This design was run with modified .lib files in place of the original ASAP7 PDK's. Gate delays, capacitances and power were changed (see the excerpt below), so these are not the results of the original ASAP7. The PDK's .lef, .gds and wire RC files are unchanged.

### src/rtl/dvp_rgb565_tx_if.sv
// AXI-Stream pixel channel feeding RGB565 beats into the DVP transmitter.
interface dvp_rgb565_tx_if;
    logic [15:0] tdata;
    logic        tvalid;
    logic        tlast;
    logic        tuser;
    logic        tready;

    modport master (output tdata, tvalid, tlast, tuser, input tready);
    modport slave  (input tdata, tvalid, tlast, tuser, output tready);
endinterface

### src/rtl/dvp_rgb565_tx.sv
// RGB565 AXI-Stream to 8-bit DVP serialiser with full frame timing generation.
// Frame-side outputs follow the state register by one cycle; the pixel path has 1-cycle latency.
module dvp_rgb565_tx #(
    parameter int unsigned H_ACTIVE    = 640,
    parameter int unsigned V_ACTIVE    = 480,
    parameter int unsigned H_BLANK     = 144,
    parameter int unsigned VSYNC_LINES = 3,
    parameter int unsigned V_BACK      = 17,
    parameter int unsigned V_FRONT     = 10
) (
    input  logic                  pclk,
    input  logic                  rstn,
    input  logic                  enable,
    dvp_rgb565_tx_if.slave        s_axis,
    output logic [7:0]            dout,
    output logic                  href,
    output logic                  vsync,
    output logic                  underrun,
    output logic                  line_err,
    output logic                  busy
);
    localparam int unsigned LINE_LEN = 2 * H_ACTIVE + H_BLANK;
    localparam int unsigned V_MAX_A  = (V_ACTIVE > VSYNC_LINES) ? V_ACTIVE : VSYNC_LINES;
    localparam int unsigned V_MAX_B  = (V_BACK > V_FRONT) ? V_BACK : V_FRONT;
    localparam int unsigned V_MAX    = (V_MAX_A > V_MAX_B) ? V_MAX_A : V_MAX_B;
    localparam int unsigned HW       = $clog2(LINE_LEN + 1);
    localparam int unsigned VW       = $clog2(V_MAX + 1);
    localparam int unsigned PW       = HW - 1;

    localparam logic [HW-1:0] H_LAST   = HW'(LINE_LEN - 1);
    localparam logic [HW-1:0] ACT_LAST = HW'(2 * H_ACTIVE - 1);
    localparam logic [PW-1:0] PIX_LAST = PW'(H_ACTIVE - 1);
    localparam logic [VW-1:0] VS_LAST  = VW'(VSYNC_LINES - 1);
    localparam logic [VW-1:0] VB_LAST  = VW'(V_BACK - 1);
    localparam logic [VW-1:0] VA_LAST  = VW'(V_ACTIVE - 1);
    localparam logic [VW-1:0] VF_LAST  = VW'(V_FRONT - 1);

    typedef enum logic [2:0] {
        StIdle,
        StVsync,
        StVback,
        StActive,
        StHblank,
        StVfront
    } state_e;

    state_e        state_q;
    logic [HW-1:0] hcnt_q;
    logic [VW-1:0] vcnt_q;
    logic [7:0]    lo_q;
    logic          live_q;

    logic [PW-1:0] pix;
    logic          line_end;
    logic [VW-1:0] blank_last;
    state_e        blank_next;

    assign pix      = hcnt_q[HW-1:1];
    assign line_end = (hcnt_q == H_LAST);

    // Non-SOF beats are flushed in IDLE; during active video a slot opens on every even byte.
    assign s_axis.tready = live_q &
                           (((state_q == StIdle) & enable & ~s_axis.tuser) |
                            ((state_q == StActive) & ~hcnt_q[0]));

    always_comb begin
        blank_last = VS_LAST;
        blank_next = StVback;
        unique case (state_q)
            StVback: begin
                blank_last = VB_LAST;
                blank_next = StActive;
            end
            StVfront: begin
                blank_last = VF_LAST;
                blank_next = StIdle;
            end
            default: ;
        endcase
    end

    always_ff @(posedge pclk or negedge rstn) begin
        if (!rstn) begin
            state_q  <= StIdle;
            hcnt_q   <= '0;
            vcnt_q   <= '0;
            lo_q     <= '0;
            live_q   <= 1'b0;
            dout     <= '0;
            href     <= 1'b0;
            vsync    <= 1'b0;
            underrun <= 1'b0;
            line_err <= 1'b0;
            busy     <= 1'b0;
        end else begin
            live_q <= 1'b1;
            vsync  <= (state_q == StVsync);
            busy   <= (state_q != StIdle);
            href   <= 1'b0;
            dout   <= '0;
            case (state_q)
                StIdle: begin
                    if (live_q && enable && s_axis.tvalid && s_axis.tuser) begin
                        state_q <= StVsync;
                        hcnt_q  <= '0;
                        vcnt_q  <= '0;
                    end
                end
                StVsync, StVback, StVfront: begin
                    if (line_end) begin
                        hcnt_q <= '0;
                        if (vcnt_q == blank_last) begin
                            vcnt_q  <= '0;
                            state_q <= blank_next;
                        end else begin
                            vcnt_q <= vcnt_q + 1'b1;
                        end
                    end else begin
                        hcnt_q <= hcnt_q + 1'b1;
                    end
                end
                StActive: begin
                    href <= 1'b1;
                    if (!hcnt_q[0]) begin
                        if (s_axis.tvalid) begin
                            dout <= s_axis.tdata[15:8];
                            lo_q <= s_axis.tdata[7:0];
                            if ((s_axis.tlast != (pix == PIX_LAST)) ||
                                (s_axis.tuser && !(vcnt_q == '0 && pix == '0))) begin
                                line_err <= 1'b1;
                            end
                        end else begin
                            // Missing pixel: blank it out but keep line timing intact.
                            lo_q     <= '0;
                            underrun <= 1'b1;
                        end
                    end else begin
                        dout <= lo_q;
                    end
                    hcnt_q <= hcnt_q + 1'b1;
                    if (hcnt_q == ACT_LAST) begin
                        state_q <= StHblank;
                    end
                end
                StHblank: begin
                    if (line_end) begin
                        hcnt_q <= '0;
                        if (vcnt_q == VA_LAST) begin
                            vcnt_q  <= '0;
                            state_q <= StVfront;
                        end else begin
                            vcnt_q  <= vcnt_q + 1'b1;
                            state_q <= StActive;
                        end
                    end else begin
                        hcnt_q <= hcnt_q + 1'b1;
                    end
                end
                default: state_q <= StIdle;
            endcase
        end
    end
endmodule

### src/flat_wrapper.sv
// flat-port wrapper written by rule: the top's interface ports become plain ports
module dvp_rgb565_tx_flat 
#(
    parameter int unsigned H_ACTIVE    = 640,
    parameter int unsigned V_ACTIVE    = 480,
    parameter int unsigned H_BLANK     = 144,
    parameter int unsigned VSYNC_LINES = 3,
    parameter int unsigned V_BACK      = 17,
    parameter int unsigned V_FRONT     = 10
)
  (pclk, rstn, enable, dout, href, vsync, underrun, line_err, busy, s_axis_tdata, s_axis_tvalid, s_axis_tlast, s_axis_tuser, s_axis_tready);
  dvp_rgb565_tx_if s_axis_i ();
  input  logic pclk;
  input  logic rstn;
  input  logic enable;
  output logic [7:0] dout;
  output logic href;
  output logic vsync;
  output logic underrun;
  output logic line_err;
  output logic busy;
  input wire logic [$bits(s_axis_i.tdata)-1:0] s_axis_tdata;
  input wire logic [$bits(s_axis_i.tvalid)-1:0] s_axis_tvalid;
  input wire logic [$bits(s_axis_i.tlast)-1:0] s_axis_tlast;
  input wire logic [$bits(s_axis_i.tuser)-1:0] s_axis_tuser;
  output wire logic [$bits(s_axis_i.tready)-1:0] s_axis_tready;
  assign s_axis_i.tdata = s_axis_tdata;
  assign s_axis_i.tvalid = s_axis_tvalid;
  assign s_axis_i.tlast = s_axis_tlast;
  assign s_axis_i.tuser = s_axis_tuser;
  assign s_axis_tready = s_axis_i.tready;
  dvp_rgb565_tx #(.H_ACTIVE(H_ACTIVE), .V_ACTIVE(V_ACTIVE), .H_BLANK(H_BLANK), .VSYNC_LINES(VSYNC_LINES), .V_BACK(V_BACK), .V_FRONT(V_FRONT)) u_core (.pclk(pclk), .rstn(rstn), .enable(enable), .s_axis(s_axis_i), .dout(dout), .href(href), .vsync(vsync), .underrun(underrun), .line_err(line_err), .busy(busy));
endmodule
### config.mk
export PLATFORM = asap7
export DESIGN_NAME = dvp_rgb565_tx_flat
export DESIGN_NICKNAME = d
export VERILOG_FILES = /design/src/rtl/dvp_rgb565_tx_if.sv /design/src/rtl/dvp_rgb565_tx.sv /design/src/flat_wrapper.sv
export SDC_FILE = /design/constraint.sdc
export NUM_CORES = 1
export LEC_CHECK = 0
export BC_NLDM_LIB_FILES = /design/modified/asap7sc7p5t_AO_RVT_FF_nldm_211120.lib /design/modified/asap7sc7p5t_INVBUF_RVT_FF_nldm_220122.lib /design/modified/asap7sc7p5t_OA_RVT_FF_nldm_211120.lib /design/modified/asap7sc7p5t_SIMPLE_RVT_FF_nldm_211120.lib /design/modified/asap7sc7p5t_SEQ_RVT_FF_nldm_220123.lib
export CAP_MARGIN = 10
export CORE_AREA = 1 1 9.2 9.4
export CORNER = BC
export CTS_CLUSTER_DIAMETER = 8
export DETAILED_ROUTE_END_ITERATION = 6
export DIE_AREA = 0 0 10.2 10.4
export DONT_BUFFER_PORTS = 1
export GPL_TIMING_DRIVEN = 0
export HOLD_SLACK_MARGIN = 5.0
export PLACE_DENSITY_LB_ADDON = 0.25
export SYNTH_ARGS = -nofsm -noshare
export SYNTH_HDL_FRONTEND = slang
export SYNTH_SLANG_ARGS = --single-unit
### constraint.sdc
# times in ps, capacitances in fF
create_clock -name pclk -period 160 [get_ports pclk]
set_input_delay 8 -clock pclk [delete_from_list [all_inputs] [get_ports pclk]]
set_output_delay 8 -clock pclk [all_outputs]
set_load 2 [all_outputs]
### asap7_excerpts/config.mk
# From asap7/config.mk (excerpt)
# A value set with ?= is a default, which the design's own settings replace.
export DONT_USE_CELLS          = *x1p*_ASAP7* *xp*_ASAP7*
export DONT_USE_CELLS          += SDF* ICG*
export PLACE_DENSITY ?= 0.60
export MIN_ROUTING_LAYER       ?= M2
export MIN_CLK_ROUTING_LAYER   ?= M4
export MAX_ROUTING_LAYER       ?= M7
### asap7_excerpts/tech.lef
# From asap7/lef/asap7_tech_1x_201209.lef (excerpt)
LAYER M2
  TYPE ROUTING ;
  DIRECTION HORIZONTAL ;
  WIDTH 0.018 ;
  PITCH 0.045 0.036 ;
END M2
LAYER M3
  TYPE ROUTING ;
  DIRECTION VERTICAL ;
  PITCH 0.036 ;
  WIDTH 0.018 ;
END M3
LAYER M4
  TYPE ROUTING ;
  DIRECTION HORIZONTAL ;
  PITCH 0.048 ;
  WIDTH 0.024 ;
END M4
LAYER M5
  TYPE ROUTING ;
  DIRECTION VERTICAL ;
  PITCH 0.048 ;
  WIDTH 0.024 ;
END M5
LAYER M6
  TYPE ROUTING ;
  DIRECTION HORIZONTAL ;
  PITCH 0.064 ;
  WIDTH 0.032 ;
END M6
LAYER M7
  TYPE ROUTING ;
  DIRECTION VERTICAL ;
  PITCH 0.064 ;
  WIDTH 0.032 ;
  TYPE ROUTING ;
  DIRECTION VERTICAL ;
END M7
# From asap7/lef/asap7sc7p5t_28_R_1x_220121a.lef (excerpt)
SITE asap7sc7p5t
  CLASS CORE ;
  SIZE 0.054 BY 0.270 ;
END asap7sc7p5t
### asap7_excerpts/setRC.tcl
# From asap7/setRC.tcl (excerpt)
# Resistance in kohm and capacitance in fF, per um of wire. Final timing uses extracted values instead.
set_layer_rc -layer M2 -resistance 4.62311E-02 -capacitance 1.84542E-01
set_layer_rc -layer M3 -resistance 3.63251E-02 -capacitance 1.53955E-01
set_layer_rc -layer M4 -resistance 2.03083E-02 -capacitance 1.89434E-01
set_layer_rc -layer M5 -resistance 1.93005E-02 -capacitance 1.71593E-01
set_layer_rc -layer M6 -resistance 1.18619E-02 -capacitance 1.76146E-01
set_layer_rc -layer M7 -resistance 1.25311E-02 -capacitance 1.47030E-01
set_wire_rc -signal -resistance 3.23151E-02 -capacitance 1.73323E-01
set_wire_rc -clock -resistance 5.13971E-02 -capacitance 1.44549E-01
### asap7_excerpts/modified/cells.lib
/* Modified .lib (not the original ASAP7 values) */
/* Excerpt of the modified library that the flow read. It holds, for a selection of cell families,
   the type with the most total area after synthesis (run 1). Some cells of the worst setup path
   after synthesis (run 1) are included. Delay tables are given for some arcs of that path, cut to
   the rows and columns near its slews and loads. Of an arc's conditions, only those that set its
   delay on the path are kept. The other tables are samples, cut to their first index points. All
   files have the units and conditions of the first. Everything else is left out. */
/* /design/modified/asap7sc7p5t_AO_RVT_FF_nldm_211120.lib (modified) */
library (asap7sc7p5t_AO_RVT_FF_nldm_211120) {
  delay_model : table_lookup;
  capacitive_load_unit (1,ff);
  leakage_power_unit : "1pW";
  time_unit : "1ps";
  voltage_unit : "1V";
  input_threshold_pct_fall : 50;
  input_threshold_pct_rise : 50;
  nom_voltage : 0.77;
  output_threshold_pct_fall : 50;
  output_threshold_pct_rise : 50;
  slew_lower_threshold_pct_fall : 10;
  slew_lower_threshold_pct_rise : 10;
  slew_upper_threshold_pct_fall : 90;
  slew_upper_threshold_pct_rise : 90;
  lu_table_template (delay_template_7x7_x1) {
    variable_1 : input_net_transition;
    variable_2 : total_output_net_capacitance;
  }
  power_lut_template (power_template_7x7_x1) {
    variable_1 : input_transition_time;
    variable_2 : total_output_net_capacitance;
  }
  cell (AO21x1_ASAP7_75t_R) {
    area : 0.08748;
    leakage_power () {
      value : 95.9577;
    }
    pin (Y) {
      direction : output;
      function : "(A1 * A2) + (B)";
      timing () {
        related_pin : "A1";
        timing_sense : positive_unate;
        timing_type : combinational;
        cell_rise (delay_template_7x7_x1) {
          index_1 ("5, 10");
          index_2 ("0.72, 1.44");
          values ( \
            "8.36774, 9.91141", \
            "8.96356, 10.5097" \
          );
        }
      }
      internal_power () {
        related_pin : "B";
        when : "(!A1 * !A2)";
        rise_power (power_template_7x7_x1) {
          index_1 ("5, 10, 20");
          index_2 ("0.72, 1.44");
          values ( \
            "0.115844, 0.121293", \
            "0.110281, 0.114766", \
            "0.107024, 0.111089" \
          );
        }
      }
    }
    pin (A1) {
      direction : input;
      capacitance : 0.682009;
      rise_capacitance : 0.682009;
      fall_capacitance : 0.672757;
    }
    pin (A2) {
      direction : input;
      capacitance : 0.69759;
      rise_capacitance : 0.69759;
      fall_capacitance : 0.697401;
    }
    pin (B) {
      direction : input;
      capacitance : 0.697909;
      rise_capacitance : 0.6895;
      fall_capacitance : 0.697909;
    }
  }
}
/* /design/modified/asap7sc7p5t_INVBUF_RVT_FF_nldm_220122.lib (modified) */
library (asap7sc7p5t_INVBUF_RVT_FF_nldm_211120) {
  lu_table_template (delay_template_7x7_x1) {
    variable_1 : input_net_transition;
    variable_2 : total_output_net_capacitance;
  }
  power_lut_template (power_template_7x7_x1) {
    variable_1 : input_transition_time;
    variable_2 : total_output_net_capacitance;
  }
  cell (BUFx3_ASAP7_75t_R) {
    area : 0.08748;
    leakage_power () {
      value : 191.784;
    }
    pin (Y) {
      direction : output;
      function : "A";
      timing () {
        related_pin : "A";
        timing_sense : positive_unate;
        timing_type : combinational;
        cell_rise (delay_template_7x7_x1) {
          index_1 ("5, 10");
          index_2 ("1.44, 2.88");
          values ( \
            "10.7872, 12.3418", \
            "12.2089, 13.7432" \
          );
        }
      }
    }
    pin (A) {
      direction : input;
      capacitance : 0.82528;
      rise_capacitance : 0.825106;
      fall_capacitance : 0.82528;
    }
  }
  cell (INVx1_ASAP7_75t_R) {
    area : 0.04374;
    leakage_power () {
      value : 41.0964;
    }
    pin (Y) {
      direction : output;
      function : "!A";
      internal_power () {
        related_pin : "A";
        rise_power (power_template_7x7_x1) {
          index_1 ("5, 10");
          index_2 ("0.72, 1.44, 2.88");
          values ( \
            "0.19202, 0.197763, 0.202475", \
            "0.184883, 0.188339, 0.191837" \
          );
        }
      }
    }
    pin (A) {
      direction : input;
      capacitance : 0.608507;
      rise_capacitance : 0.608473;
      fall_capacitance : 0.608507;
    }
  }
  cell (INVx2_ASAP7_75t_R) {
    area : 0.05832;
    pin (Y) {
      direction : output;
      function : "!A";
      timing () {
        related_pin : "A";
        timing_sense : negative_unate;
        timing_type : combinational;
        cell_rise (delay_template_7x7_x1) {
          index_1 ("10, 20");
          index_2 ("1.44, 2.88");
          values ( \
            "5.21028, 7.07929", \
            "6.85493, 9.34821" \
          );
        }
      }
    }
    pin (A) {
      direction : input;
      capacitance : 1.1752;
      rise_capacitance : 1.17435;
      fall_capacitance : 1.1752;
    }
  }
}
/* /design/modified/asap7sc7p5t_OA_RVT_FF_nldm_211120.lib (modified) */
library (asap7sc7p5t_OA_RVT_FF_nldm_211120) {
  lu_table_template (delay_template_7x7_x1) {
    variable_1 : input_net_transition;
    variable_2 : total_output_net_capacitance;
  }
  cell (OAI21x1_ASAP7_75t_R) {
    area : 0.11664;
    leakage_power () {
      value : 125.457;
    }
    pin (Y) {
      direction : output;
      function : "(!A1 * !A2) + (!B)";
    }
    pin (A1) {
      direction : input;
      capacitance : 1.4127;
      rise_capacitance : 1.4127;
      fall_capacitance : 1.39641;
    }
    pin (A2) {
      direction : input;
      capacitance : 1.22997;
      rise_capacitance : 1.22848;
      fall_capacitance : 1.22997;
    }
    pin (B) {
      direction : input;
      capacitance : 1.57193;
      rise_capacitance : 1.57123;
      fall_capacitance : 1.57193;
    }
  }
  cell (OAI22x1_ASAP7_75t_R) {
    area : 0.1458;
    pin (Y) {
      direction : output;
      function : "(!A1 * !A2) + (!B1 * !B2)";
      timing () {
        related_pin : "B1";
        timing_sense : negative_unate;
        timing_type : combinational;
        when : "(A1 * !A2 * !B2)";
        cell_fall (delay_template_7x7_x1) {
          index_1 ("5, 10, 20");
          index_2 ("1.44, 2.88, 5.76");
          values ( \
            "9.30409, 12.3345, 18.345", \
            "10.3708, 13.4244, 19.4144", \
            "12.1665, 15.4361, 21.5338" \
          );
        }
      }
    }
    pin (A1) {
      direction : input;
      capacitance : 1.36531;
      rise_capacitance : 1.34667;
      fall_capacitance : 1.36531;
    }
    pin (A2) {
      direction : input;
      capacitance : 1.52212;
      rise_capacitance : 1.52212;
      fall_capacitance : 1.52102;
    }
    pin (B1) {
      direction : input;
      capacitance : 1.259;
      rise_capacitance : 1.25743;
      fall_capacitance : 1.259;
    }
    pin (B2) {
      direction : input;
      capacitance : 1.42416;
      rise_capacitance : 1.42416;
      fall_capacitance : 1.4054;
    }
  }
}
/* /design/modified/asap7sc7p5t_SIMPLE_RVT_FF_nldm_211120.lib (modified) */
library (asap7sc7p5t_SIMPLE_RVT_FF_nldm_250407) {
  lu_table_template (delay_template_7x7) {
    variable_1 : input_net_transition;
    variable_2 : total_output_net_capacitance;
  }
  cell (AND3x1_ASAP7_75t_R) {
    area : 0.08748;
    cell_leakage_power : 92.2097;
    leakage_power () {
      value : 92.2097;
    }
    pin (Y) {
      direction : output;
      function : "(A * B * C)";
    }
    pin (A) {
      direction : input;
      capacitance : 0.653322;
      rise_capacitance : 0.652422;
      fall_capacitance : 0.653322;
    }
    pin (B) {
      direction : input;
      capacitance : 0.612447;
      rise_capacitance : 0.612447;
      fall_capacitance : 0.601276;
    }
    pin (C) {
      direction : input;
      capacitance : 0.645417;
      rise_capacitance : 0.645417;
      fall_capacitance : 0.633478;
    }
  }
  cell (AND3x4_ASAP7_75t_R) {
    area : 0.20412;
    pin (Y) {
      direction : output;
      function : "(A * B * C)";
      timing () {
        related_pin : "B";
        timing_sense : positive_unate;
        timing_type : combinational;
        cell_fall (delay_template_7x7) {
          index_1 ("10, 20, 40");
          index_2 ("2.88, 5.76, 11.52");
          values ( \
            "21.743, 24.411, 28.8193", \
            "25.3716, 28.0324, 32.4409", \
            "31.8601, 34.5865, 39.0513" \
          );
        }
      }
    }
    pin (A) {
      direction : input;
      capacitance : 1.08526;
      rise_capacitance : 1.08323;
      fall_capacitance : 1.08526;
    }
    pin (B) {
      direction : input;
      capacitance : 1.04071;
      rise_capacitance : 1.04071;
      fall_capacitance : 1.00843;
    }
    pin (C) {
      direction : input;
      capacitance : 1.07619;
      rise_capacitance : 1.07619;
      fall_capacitance : 1.0428;
    }
  }
  cell (NAND2x1_ASAP7_75t_R) {
    area : 0.08748;
    cell_leakage_power : 105.153;
    leakage_power () {
      value : 105.153;
    }
    pin (Y) {
      direction : output;
      function : "(!A) + (!B)";
      timing () {
        related_pin : "A";
        timing_sense : negative_unate;
        timing_type : combinational;
        cell_rise (delay_template_7x7) {
          index_1 ("5, 10, 20");
          index_2 ("0.72, 1.44");
          values ( \
            "4.96316, 6.24461", \
            "6.01215, 7.30125", \
            "7.86835, 9.40218" \
          );
        }
      }
    }
    pin (A) {
      direction : input;
      capacitance : 0.917133;
      rise_capacitance : 0.917133;
      fall_capacitance : 0.888513;
    }
    pin (B) {
      direction : input;
      capacitance : 0.918467;
      rise_capacitance : 0.917099;
      fall_capacitance : 0.918467;
    }
  }
  cell (NOR2x1_ASAP7_75t_R) {
    area : 0.08748;
    cell_leakage_power : 55.9649;
    leakage_power () {
      value : 55.9649;
    }
    pin (Y) {
      direction : output;
      function : "(!A * !B)";
      timing () {
        related_pin : "A";
        timing_sense : negative_unate;
        timing_type : combinational;
        cell_rise (delay_template_7x7) {
          index_1 ("5, 10");
          index_2 ("0.72, 1.44");
          values ( \
            "5.76612, 7.3715", \
            "6.80184, 8.45846" \
          );
        }
      }
    }
    pin (A) {
      direction : input;
      capacitance : 1.08944;
      rise_capacitance : 1.05275;
      fall_capacitance : 1.08944;
    }
    pin (B) {
      direction : input;
      capacitance : 1.10419;
      rise_capacitance : 1.10419;
      fall_capacitance : 1.10223;
    }
  }
  cell (OR3x1_ASAP7_75t_R) {
    area : 0.08748;
    cell_leakage_power : 115.035;
    leakage_power () {
      value : 115.035;
    }
    pin (Y) {
      direction : output;
      function : "(A) + (B) + (C)";
      timing () {
        related_pin : "B";
        timing_sense : positive_unate;
        timing_type : combinational;
        cell_fall (delay_template_7x7) {
          index_1 ("20, 40");
          index_2 ("2.88, 5.76");
          values ( \
            "19.919, 24.9487", \
            "22.4598, 27.5804" \
          );
        }
      }
    }
    pin (A) {
      direction : input;
      capacitance : 0.562178;
      rise_capacitance : 0.562178;
      fall_capacitance : 0.561122;
    }
    pin (B) {
      direction : input;
      capacitance : 0.527341;
      rise_capacitance : 0.517256;
      fall_capacitance : 0.527341;
    }
    pin (C) {
      direction : input;
      capacitance : 0.55579;
      rise_capacitance : 0.54452;
      fall_capacitance : 0.55579;
    }
  }
  cell (OR4x1_ASAP7_75t_R) {
    area : 0.10206;
    pin (Y) {
      direction : output;
      function : "(A) + (B) + (C) + (D)";
      timing () {
        related_pin : "D";
        timing_sense : positive_unate;
        timing_type : combinational;
        cell_fall (delay_template_7x7) {
          index_1 ("5, 10, 20, 40");
          index_2 ("1.44, 2.88");
          values ( \
            "19.2815, 22.4822", \
            "19.8206, 23.018", \
            "20.8502, 24.0475", \
            "22.5079, 25.7513" \
          );
        }
      }
    }
    pin (A) {
      direction : input;
      capacitance : 0.56496;
      rise_capacitance : 0.56496;
      fall_capacitance : 0.563627;
    }
    pin (B) {
      direction : input;
      capacitance : 0.527735;
      rise_capacitance : 0.517844;
      fall_capacitance : 0.527735;
    }
    pin (C) {
      direction : input;
      capacitance : 0.526607;
      rise_capacitance : 0.515713;
      fall_capacitance : 0.526607;
    }
    pin (D) {
      direction : input;
      capacitance : 0.542181;
      rise_capacitance : 0.530336;
      fall_capacitance : 0.542181;
    }
  }
  cell (TIEHIx1_ASAP7_75t_R) {
    area : 0.04374;
    cell_leakage_power : 1.47024;
    leakage_power () {
      value : 1.47024;
    }
    pin (H) {
      direction : output;
      function : "1";
    }
  }
  cell (XNOR2x2_ASAP7_75t_R) {
    area : 0.16038;
    cell_leakage_power : 160.54;
    leakage_power () {
      value : 160.54;
    }
    pin (Y) {
      direction : output;
      function : "(A * B) + (!A * !B)";
    }
    pin (A) {
      direction : input;
      capacitance : 1.07142;
      rise_capacitance : 1.06507;
      fall_capacitance : 1.07142;
    }
    pin (B) {
      direction : input;
      capacitance : 1.0042;
      rise_capacitance : 1.0042;
      fall_capacitance : 0.909035;
    }
  }
  cell (XOR2x2_ASAP7_75t_R) {
    area : 0.16038;
    pin (Y) {
      direction : output;
      function : "(A * !B) + (!A * B)";
      timing () {
        related_pin : "B";
        timing_sense : non_unate;
        timing_type : combinational;
        cell_rise (delay_template_7x7) {
          index_1 ("10, 20, 40");
          index_2 ("1.44, 2.88");
          values ( \
            "24.6303, 27.1773", \
            "27.5017, 30.0464", \
            "31.7977, 34.331" \
          );
        }
      }
    }
    pin (A) {
      direction : input;
      capacitance : 0.985868;
      rise_capacitance : 0.909532;
      fall_capacitance : 0.985868;
    }
    pin (B) {
      direction : input;
      capacitance : 1.07092;
      rise_capacitance : 1.07092;
      fall_capacitance : 1.06445;
    }
  }
}
/* /design/modified/asap7sc7p5t_SEQ_RVT_FF_nldm_220123.lib (modified) */
library (asap7sc7p5t_SEQ_RVT_FF_nldm_220123) {
  lu_table_template (delay_template_7x7) {
    variable_1 : input_net_transition;
    variable_2 : total_output_net_capacitance;
  }
  power_lut_template (passive_power_template_7x1) {
    variable_1 : input_transition_time;
  }
  cell (DFFASRHQNx1_ASAP7_75t_R) {
    area : 0.37908;
    leakage_power () {
      value : 301.26;
    }
    pin (QN) {
      direction : output;
      function : "IQN";
      timing () {
        related_pin : "CLK";
        timing_sense : non_unate;
        timing_type : rising_edge;
        cell_fall (delay_template_7x7) {
          index_1 ("5, 10");
          index_2 ("5.76, 11.52");
          values ( \
            "42.8563, 54.6635", \
            "44.0229, 55.8297" \
          );
        }
      }
    }
    pin (CLK) {
      direction : input;
      capacitance : 0.4629;
      rise_capacitance : 0.4629;
      fall_capacitance : 0.462721;
      internal_power () {
        when : "(!D * !RESETN * !SETN * !QN)";
        rise_power (passive_power_template_7x1) {
          index_1 ("5, 10");
          values ( \
            "0.4014, 0.395592" \
          );
        }
      }
    }
    pin (D) {
      direction : input;
      capacitance : 0.573555;
      rise_capacitance : 0.573555;
      fall_capacitance : 0.57087;
    }
    pin (RESETN) {
      direction : input;
      capacitance : 0.738676;
      rise_capacitance : 0.738676;
      fall_capacitance : 0.736279;
    }
    pin (SETN) {
      direction : input;
      capacitance : 1.0713;
      rise_capacitance : 1.06914;
      fall_capacitance : 1.0713;
    }
    ff (IQN,IQNN) {
      clear : "!SETN";
      clocked_on : "CLK";
      next_state : "!D";
      preset : "!RESETN";
    }
  }
}
(results with the modified .lib)
== Use of the excerpt's cells after synthesis (run 1) ==
{| class="wikitable"
|+ Cells by type
! cell !! number !! area of all instances (µm²)
|-
| DFFASRHQNx1 || 45 || 17.059
|-
| AO21x1 || 22 || 1.925
|-
| INVx1 || 37 || 1.618
|-
| AND3x1 || 17 || 1.487
|-
| OAI21x1 || 12 || 1.400
|-
| NOR2x1 || 13 || 1.137
|-
| OR3x1 || 11 || 0.962
|-
| OAI22x1 || 5 || 0.729
|-
| XNOR2x2 || 4 || 0.642
|-
| NAND2x1 || 7 || 0.612
|-
| XOR2x2 || 3 || 0.481
|-
| AND3x4 || 2 || 0.408
|-
| OR4x1 || 3 || 0.306
|-
| INVx2 || 5 || 0.292
|-
| BUFx3 || 3 || 0.262
|-
| TIEHIx1 || 1 || 0.044
|-
| other types (17) || 65 || 7.246
|-
| all cells || 255 || 36.610
|}

== Worst setup path after synthesis (run 1), arc by arc ==
OpenSTA, ideal clock, no wires.

* Path type: register to register
* Clock arrival at the launching flip-flop: 0.0 ps

{| class="wikitable"
|+ Arcs
! cell !! timing arc !! edge in and out !! slew at the input (ps) !! load (fF) !! cell delay (ps)
|-
| DFFASRHQNx1 || CLK->QN || rise->fall || 0.0 || 7.05 || 44.3
|-
| AND3x4 || B->Y || fall->fall || 35.2 || 3.17 || 30.6
|-
| INVx2 || A->Y || fall->rise || 10.2 || 2.31 || 6.4
|-
| OAI22x1 || B1->Y || rise->fall || 7.8 || 3.69 || 14.6
|-
| OR3x1 || B->Y || fall->fall || 24.5 || 3.95 || 22.4
|-
| OR4x1 || D->Y || fall->fall || 16.5 || 1.67 || 21.0
|-
| XOR2x2 || B->Y || fall->rise || 10.2 || 0.58 || 23.2
|-
| AND2x2 || B->Y || rise->rise || 6.4 || 0.57 || 14.4
|}

* Arrival: 176.9 ps
* Required time: 148.9 ps
* Setup slack: -28.0 ps

(results with the modified .lib)
==> results of run 1 <==
-- placed cells by master (no fill, tap or decap), types with 5 or more instances in the layout --
| master | n |
|---|---|
| BUFx6f | 18 |
| OR2x2 | 5 |
| OR3x1 | 9 |
| AND2x4 | 6 |
| TIEHIx1 | 46 |
| OAI22x1 | 5 |
| INVx1 | 37 |
| NOR2x1 | 11 |
| AND3x1 | 17 |
| DFFASRHQNx1 | 45 |
| BUFx3 | 42 |
| BUFx2 | 71 |
| OA21x2 | 11 |
| NAND2x1 | 7 |
| OAI21x1 | 12 |
| OR5x1 | 5 |
| AO21x1 | 22 |
| AO32x1 | 14 |
-- metrics by stage --
stage          cells  hold slack [ps]  total power [mW]  TNS (ps)
2_1_floorplan    300            -4.85             0.326      -322
3_3_place_gp     360            -3.89             0.326      -640
3_5_place_dp     360            -4.01             0.326      -642
4_1_cts          464             6.51             0.540      -508
5_1_grt          487             6.97             0.556      -888
6_report         487             4.89             0.541      -768
-- kinds of logic (layout without fill, tap and decap cells) --
group,after synthesis,after routing,share of synthesized area [%]
xor+xnor,7,7,3.07
buf+inv,51,178,7.69
flops,45,45,46.6
compound gates,70,70,20.7
simple gates,81,81,21.9
other cells,1,46,0.119
-- flip-flops by register name, indices dropped and copies added (netlist names) --
signal and count:
u_core.busy 1, u_core.underrun 1, u_core.lo_q 8, u_core.href 1
u_core.dout 8, u_core.vsync 1, u_core.state_q 3, u_core.vcnt_q 9
u_core.line_err 1, u_core.live_q 1, u_core.hcnt_q 11
-- metal layers --
metal	track usage [%]	routed length, um	vias to the layer above	share of wire, %
M7	0	0	-	0
M6	0	0	0	0
M5	3.18	32	0	3.6
M4	2.16	93	32	11
M3	20.5	482	245	55
M2	21.1	274	1741	31
M1	-	-	1186	-
-- worst register-to-register path: stages, from the launching register on --
cell and delay, ps:
DFFASRHQNx1 40, AND4x1 33, AND5x1 33, OA21x2 19
AOI21x1 12, OR5x1 22, OA21x2 14, OAI21x1 6
-- report_power, final --
part / leakage, nW / internal [mW] / total, mW / switching, mW
registers: 7.44 / 0.300 / 0.300 / 0.000133
logic: 39.6 / 0.0235 / 0.0558 / 0.0322
clock network: 0.505 / 0.0484 / 0.185 / 0.136
-- repair_timing --
action	4_1_cts	5_1_grt
gates resized for setup	18	13
endpoints found under the hold margin	63	5
gates cloned	1	0
endpoints found under the setup margin	40	39
pin swaps	33	19
setup buffers	31	24
hold buffers	64	5
-- how the worst max path moves through the flow --
stage | end | depth (start not counted)
5_1_grt | u_core.vcnt_q[0]$_DFFE_PN0P_ | 9
2_1_floorplan | u_core.vcnt_q[4]$_DFFE_PN0P_ | 8
3_5_place_dp | u_core.vcnt_q[5]$_DFFE_PN0P_ | 8
3_3_place_gp | u_core.vcnt_q[4]$_DFFE_PN0P_ | 8
4_1_cts | u_core.vcnt_q[0]$_DFFE_PN0P_ | 8
6_report | u_core.vcnt_q[2]$_DFFE_PN0P_ | 7
-- synth_stat cells, drive strengths merged (7+ instances only) --
library cell and instances:
AND2 9, AND3 19, AO21 22, AO32 14, BUF 9, DFFASRHQN 45
INV 42, NAND2 7, NOR2 13, OA21 11, OAI21 12, OR3 11
-- layout make-up --
class | instances | area, um^2
timing repair buffer | 119 | 10.2
clock buffer | 5 | 0.365
multi-input combinational | 158 | 17.1
tie | 46 | 2.01
buffer | 9 | 1.12
clock inverter | 3 | 0.219
sequential | 45 | 17.1
fill | 282 | 14.1
tap | 60 | 1.75
inverter | 42 | 2.03
==> flow_summary.ini, run 1 <==
[critical_path]
crit_path_start = u_core.hcnt_q[4]$_DFFE_PN0P_
rrSetupSlack_ps = -31
crit_type = flip-flop to flip-flop
cp.arrival_ps = 218
critPathMaxStageDelay_ps = 40
cp_common_cell = OA21x2
critical_path.top_delay_family = simple AND/OR/NAND/NOR gates
cpMaxStageDelayCell = DFFASRHQNx1
ff2ff_path_depth = 7
worstSetupEndpointType = flip-flop
cp_num_buf_inv = 0
worstPathRequired_ps = 187
start_kind = flip-flop
r2r_end = u_core.vcnt_q[2]$_DFFE_PN0P_
critPathMaxFanout = 6
crit_chain = AND4x1, AND5x1, OA21x2, AOI21x1, OR5x1, OA21x2, OAI21x1
r2r-start = u_core.hcnt_q[4]$_DFFE_PN0P_

[timing]
finalCritPeriodShare_pct = 119
setup_ws_ps = -30.7
slew_violations = 0
timing.final.crit_period_ps = 191
rsz0062_at_grt = true
clock_skew_ps = 3.88
hold_viol = 0
worst_pin_slew_ps = 128
setup_viol = 35
slew-limit-headroom_pct = 60.0
fmax_ghz = 5.24

[final_layout]
n_antenna_cell = 0
fin_area_um2 = 51.9
utilization_pct = 78.6
drive_gt1_share_pct = 42.4
final_nets = 448
syn2layout_area_growth_pct = 41.8

[route]
post-route-drc-count = 0
drt-vias-per-instance = 6.58
drtIter0Drc = 63
wl_um = 883
ant_nets = 0
wl_per_cell_um = 1.81
route.vias.total = 3204
drt-pass1-iter-count = 4

[global_routing]
grt_pass1_wl_um = 1320
grt_pass1_vias = 2847
grt_max_degree = 46
grt-ovfl-total = 0
grtUsageTotal_pct = 9.61

[logic_synthesis]
yosysSeqAreaShare_pct = 46.6
synth_top_flop_cell = DFFASRHQNx1
ys_seq_elements = 45
yosys_warnings = 1
yosysTopAreaCell = DFFASRHQNx1
synth_top_area_share_pct = 46.6
synthDistinctLibCells = 33
synth.area.top_cells = DFFASRHQNx1, AO21x1, AO32x1
netlist_instances = 255
avgSynthCellArea_um2 = 0.144
netlist_area_um2 = 36.6
synthArstFlopShare_pct = 100

[placement]
gp_congestion = 0.555
io_buffers = 0
dp_slack_ps = -39.3
dp_hpwl_um = 476
post_dp_cell_area_um2 = 40.7

[die]
row_count = 30
die_area_um2 = 106
ios = 36
core_area_um2 = 66.0
die_y_um = 10.4
start_util_pct = 55.4
die_w_um = 10.2

[clock_tree]
clock_path_buffers = 2
root_buffer = BUFx2
ctsHtreeMaxLevel = 2
cts_tree = built
clock-sinks = 45
clk_latency_ps = 38
clk_pin_slew_worst_paths_ps = 27
cts_buffers = 5

[run]
cap_violations = 0

[worst_hold_path]
min_path_type = input pin to async pin

[pwr]
powerDensity_nw_per_um2 = 10400
p_leak_nw = 47.6
ir_worst_vdd_v = 0.00529

[status]
outcome = complete, but fails checks
failed_checks = negative setup slack
(Power assumes the default switching activity.)
==> inputs of run 2 (changes only) <==
--- a/config.mk
+++ b/config.mk
@@ -16,6 +16,7 @@
 export GPL_TIMING_DRIVEN = 0
 export HOLD_SLACK_MARGIN = 5.0
 export PLACE_DENSITY_LB_ADDON = 0.25
+export REMOVE_ABC_BUFFERS = 1
 export SYNTH_ARGS = -nofsm -noshare
 export SYNTH_HDL_FRONTEND = slang
 export SYNTH_SLANG_ARGS = --single-unit
==> constraint.sdc (replaced) <==
# times in ps, capacitances in fF
create_clock -name pclk -period 180 [get_ports pclk]
set_input_delay 9 -clock pclk [delete_from_list [all_inputs] [get_ports pclk]]
set_output_delay 9 -clock pclk [all_outputs]
set_load 2 [all_outputs]
(results with the modified .lib)
==> run 2 against run 1 <==
Critical path type unchanged. Non-clock buffer count shrank 28. Maximum frequency down 0.11%. The run still ends with negative setup slack unresolved. Clock skew rose by 0.18 ps. Clock power shrank 12%. Power shrank 12%. Critical path depth rose by 1.
==> flow_summary.ini, run 2 (synthesized netlist as in run 1, its figures left out) <==
[status]
outcome = complete, but fails checks
failed_checks = negative setup slack

[clock_tree]
clk_pin_slew_worst_paths_ps = 25
clock_path_buffers = 2
root_buffer = BUFx2
clock-sinks = 45
clk_latency_ps = 38
ctsHtreeMaxLevel = 2
cts_tree = built
cts_buffers = 5

[route]
drt-pass1-iter-count = 3
wl_um = 789
ant_nets = 0
post-route-drc-count = 0
drt-m2-wl_um = 258
route.vias.total = 2976
wl_per_cell_um = 1.72
drtIter0Drc = 73
m4WireLength_um = 98
m3_length_um = 418
drt-vias-per-instance = 6.50

[global_routing]
grtUsageTotal_pct = 9.24
grt_pass1_vias = 2780
grt_pass1_wl_um = 1280
grt_max_degree = 46
grt-ovfl-total = 0

[timing]
holdWs_ps = 8.31
setup_ws_ps = -10.9
fmax_ghz = 5.24
finalCritPeriodShare_pct = 106
clock_skew_ps = 4.06
slew-limit-headroom_pct = 58.5
worst_pin_slew_ps = 133
slew_violations = 0
rsz0062_at_grt = true
setup_viol = 14
hold_viol = 0
timing.final.crit_period_ps = 191

[die]
die_w_um = 10.2
row_count = 30
ios = 36
die_y_um = 10.4
start_util_pct = 55.4
core_area_um2 = 66.0
die_area_um2 = 106

[placement]
post_dp_cell_area_um2 = 39.4
io_buffers = 0
dp_hpwl_um = 435
gp_congestion = 0.520

[final_layout]
fillers = 289
n_antenna_cell = 0
final_nets = 420
layout_commonest_cell = BUFx2
max_flop_register = u_core.hcnt_q
top_regs = u_core.hcnt_q: 11 flops, u_core.vcnt_q: 9 flops
drive_gt1_share_pct = 37.9
fin_area_um2 = 48.1
final_cell_mix = BUFx2, TIEHIx1, DFFASRHQNx1
syn2layout_area_growth_pct = 31.3
largest_reg_flops = 11

[critical_path]
critPathMaxFanout = 6
worstPathRequired_ps = 209
crit_type = flip-flop to flip-flop
start_kind = flip-flop
cp.arrival_ps = 219
worstSetupEndpointType = flip-flop

[worst_hold_path]
min_path_type = input pin to async pin

[pwr]
p_leak_nw = 39.3
powerDensity_nw_per_um2 = 9880
ir_worst_vdd_v = 0.00389

[run]
cap_violations = 0
-- run 2: cell count changes in the layout (fill, tap and decap cells not counted), moves of 2 or more --
cell	change
BUFx6f	-16
AND2x2	+4
NOR2x2	-2
NOR2x1	+2
INVx4	-2
AND2x4	-4
BUFx3	-10
-- run 2: path summary, 6_finish.rpt --
| check | start | to | slack [ps] | depth (start not counted) |
|---|---|---|---|---|
| min | rstn | u_core.hcnt_q[5]$_DFFE_PN0P_ | 8 | 2 |
| min reg2reg | u_core.line_err$_DFFE_PN0P_ | u_core.line_err$_DFFE_PN0P_ | 31 | 1 |
| max in group asynchronous | rstn | u_core.busy$_DFF_PN0_ | 145 | 2 |
| max | u_core.hcnt_q[5]$_DFFE_PN0P_ | u_core.state_q[1]$_DFFE_PN0P_ | -11 | 8 |
| max reg2reg | u_core.hcnt_q[5]$_DFFE_PN0P_ | u_core.state_q[1]$_DFFE_PN0P_ | -11 | 8 |
| min in group pclk | s_axis_tvalid | u_core.vcnt_q[5]$_DFFE_PN0P_ | 10 | 4 |
-- run 2: worst max-delay path, cell delays in order (launching register included) --
cell,delay (ps)
DFFASRHQNx1,36
BUFx3,15
OR5x1,24
OR5x1,26
OAI21x1,10
OA211x2,23
OAI21x1,21
NAND2x1,9
OA21x2,16
-- run 2: per-layer routing --
metal	track usage [%]	part of all wire, %
M4	2.67	12
M5	1.80	1.6
M2	20.2	33
M3	20.2	53
M6	0	0
M7	0	0
-- run 2: per-stage QoR --
step	power, mW	setup slack [ps]	util (%)	setup TNS [ps]	cells
2_1_floorplan	0.286	-30.4	-	-227	291
3_3_place_gp	0.286	-44.4	59.7	-525	351
3_5_place_dp	0.286	-45.3	59.7	-543	351
4_1_cts	0.475	-11.0	71.2	-56.3	447
5_1_grt	0.490	-16.8	72.8	-140	458
6_report	0.475	-10.9	72.8	-76.6	458
-- run 2: timing repair --
action | 4_1_cts | 5_1_grt
endpoints found under the setup margin | 31 | 20
gates resized for setup | 5 | 4
hold buffers | 65 | 0
setup buffers | 24 | 10
gates cloned | 0 | 1
pin swaps | 13 | 18
hold endpoints to repair | 63 | 0
-- run 2: cell type report --
type	instances	area (um^2)	area share [%]
Sequential cell	45	17.1	35.5
Multi-Input combinational cell	158	16.8	34.9
Timing Repair Buffer	100	7.95	16.5
Tie cell	46	2.01	4.19
Inverter	42	1.95	4.06
Tap cell	60	1.75	3.64
Clock buffer	6	0.481	1.00
Clock inverter	1	0.0729	0.152
-- run 2: where the power goes --
group	switching [mW]	internal (mW)	total [mW]
sequential	0.000116	0.267	0.267
clock	0.117	0.0466	0.163
combinational	0.0265	0.0185	0.0450
==> inputs of run 3 (changes only) <==
--- a/config.mk
+++ b/config.mk
@@ -16,7 +16,9 @@
 export GPL_TIMING_DRIVEN = 0
 export HOLD_SLACK_MARGIN = 5.0
 export PLACE_DENSITY_LB_ADDON = 0.25
+export RECOVER_POWER = 100
 export REMOVE_ABC_BUFFERS = 1
+export SKIP_CTS_REPAIR_TIMING = 1
 export SYNTH_ARGS = -nofsm -noshare
 export SYNTH_HDL_FRONTEND = slang
 export SYNTH_SLANG_ARGS = --single-unit
==> constraint.sdc (replaced) <==
# times in ps, capacitances in fF
create_clock -name pclk -period 180 [get_ports pclk]
set_input_delay 18 -clock pclk [delete_from_list [all_inputs] [get_ports pclk]]
set_output_delay 18 -clock pclk [all_outputs]
set_load 2 [all_outputs]
(results with the modified .lib)
==> run 3 against run 2 <==
The run still ends with negative setup slack unresolved. Register-to-register slack worse by 7 ps. Worst setup slack worse by 7.2 ps. Count of clock-buffer cells in the layout stayed put. Largest cell class unchanged. Largest power group unchanged. Highest routed layer unchanged.
==> flow_summary.ini, run 3 (synthesized netlist as in run 1, its figures left out) <==
[pwr]
switching_share_pct = 29.9
powerDensity_nw_per_um2 = 9900
p_seq_share_pct = 57.8
ir_worst_vdd_v = 0.00387
internal-power_mw = 0.323
clkPwrFrac_pct = 35.2
p_sw_mw = 0.138
p_leak_nw = 38.2
comb_power_share_pct = 7.0

[critical_path]
r2r_end = u_core.vcnt_q[0]$_DFFE_PN0P_
cp.arrival_ps = 226
start_kind = flip-flop
worstSetupEndpointType = flip-flop
ff2ff_path_depth = 9
crit_type = flip-flop to flip-flop
worstPathRequired_ps = 208
crit_path_start = u_core.state_q[2]$_DFFE_PN0P_
critPathMaxFanout = 7
r2r-start = u_core.state_q[2]$_DFFE_PN0P_
endpoint = u_core.vcnt_q[0]$_DFFE_PN0P_
rrSetupSlack_ps = -18

[route]
wl_per_cell_um = 1.66
wl_um = 727
post-route-drc-count = 0
drt-pass1-iter-count = 3
drt-vias-per-instance = 6.59
route.vias.total = 2882
drtIter0Drc = 81
ant_nets = 0

[timing]
worst_pin_slew_ps = 129
clock_skew_ps = 3.63
hold_viol = 0
setup_viol = 19
holdWs_ps = 6.82
fmax_ghz = 5.05
timing.final.crit_period_ps = 198
setup_ws_ps = -18.1
finalCritPeriodShare_pct = 110
slew-limit-headroom_pct = 59.6
slew_violations = 0
rsz0062_at_grt = true

[global_routing]
grtUsageTotal_pct = 7.30
m2_usage_pct = 16.7
grtUsagem4_pct = 2.24
grt_max_degree = 46
grt-ovfl-total = 0
grt_busiest_layer = M2
grt_pass1_vias = 2281
grt_pass1_wl_um = 1020
grtUsagem3_pct = 14.8

[clock_tree]
clock_path_buffers = 2
clk_pin_slew_worst_paths_ps = 27
cts_tree = built
ctsHtreeMaxLevel = 2
cts_buffers = 5
clk_latency_ps = 38
root_buffer = BUFx2
clock-sinks = 45

[final_layout]
final_nets = 399
final_cell_mix = BUFx2, TIEHIx1, DFFASRHQNx1
syn2layout_area_growth_pct = 27.4
max_flop_register = u_core.hcnt_q
top_regs = u_core.hcnt_q: 11 flops, u_core.vcnt_q: 9 flops
largest_reg_flops = 11
drive_gt1_share_pct = 34.5
utilization_pct = 70.6
n_antenna_cell = 0
fin_area_um2 = 46.6
layout_commonest_cell = BUFx2

[status]
outcome = complete, but fails checks
failed_checks = negative setup slack

[die]
die_area_um2 = 106
start_util_pct = 55.4
die_w_um = 10.2
row_count = 30
ios = 36
die_y_um = 10.4
core_area_um2 = 66.0

[placement]
gp_congestion = 0.520
dp_hpwl_um = 435
post_dp_cell_area_um2 = 39.4
io_buffers = 0

[worst_hold_path]
min_path_type = input pin to async pin

[run]
cap_violations = 0
## run 3: worst min path at each step
stage            startpoint                           end  slack [ps]  depth (start not counted)
2_1_floorplan          rstn         u_core.busy$_DFF_PN0_           5                          0
3_3_place_gp           rstn  u_core.hcnt_q[4]$_DFFE_PN0P_           7                          0
3_5_place_dp           rstn  u_core.hcnt_q[5]$_DFFE_PN0P_           7                          0
4_1_cts                rstn  u_core.hcnt_q[5]$_DFFE_PN0P_         -35                          0
5_1_grt        s_axis_tuser   u_core.line_err$_DFFE_PN0P_           6                          4
6_report               rstn  u_core.hcnt_q[5]$_DFFE_PN0P_           7                          1
## run 3: power groups by stage
stage	clock network [mW]	logic, mW	registers [mW]
2_1_floorplan	0	0.0104	0.276
3_3_place_gp	0	0.0105	0.276
3_5_place_dp	0	0.0105	0.276
4_1_cts	0.165	0.0105	0.267
5_1_grt	0.173	0.0345	0.267
6_report	0.162	0.0321	0.267
## run 3: metal layers
metal / up-vias / routed length [um]
M7: - / 0
M6: 0 / 0
M5: 0 / 14
M4: 20 / 97
M3: 210 / 372
M2: 1565 / 242
M1: 1087 / -
## run 3: critical path, cell delays in order (launching register included)
cell	delay (ps)
DFFASRHQNx1	45
BUFx3	19
AND2x4	16
AND2x4	17
OAI21x1	11
AOI211x1	15
OAI22x1	18
BUFx6f	16
AND3x1	19
AO21x1	8
## run 3: cell type report
| class | instances | area (um^2) |
|---|---|---|
| Fill cell | 319 | 19.4 |
| Sequential cell | 45 | 17.1 |
| Multi-Input combinational cell | 158 | 17.0 |
| Clock inverter | 1 | 0.0729 |
| Tap cell | 60 | 1.75 |
| Inverter | 42 | 1.94 |
| Tie cell | 46 | 2.01 |
| Timing Repair Buffer | 79 | 6.36 |
| Clock buffer | 6 | 0.481 |
## run 3: through the flow
stage / setup slack [ps] / TNS (ps) / std cells / power [mW]
after floorplan: -30.4 / -227 / 291 / 0.286
after global placement: -44.4 / -530 / 351 / 0.286
after detailed placement: -45.3 / -549 / 351 / 0.286
after CTS: -50.4 / -696 / 358 / 0.442
after global routing: -24.0 / -301 / 437 / 0.475
final: -18.1 / -209 / 437 / 0.461
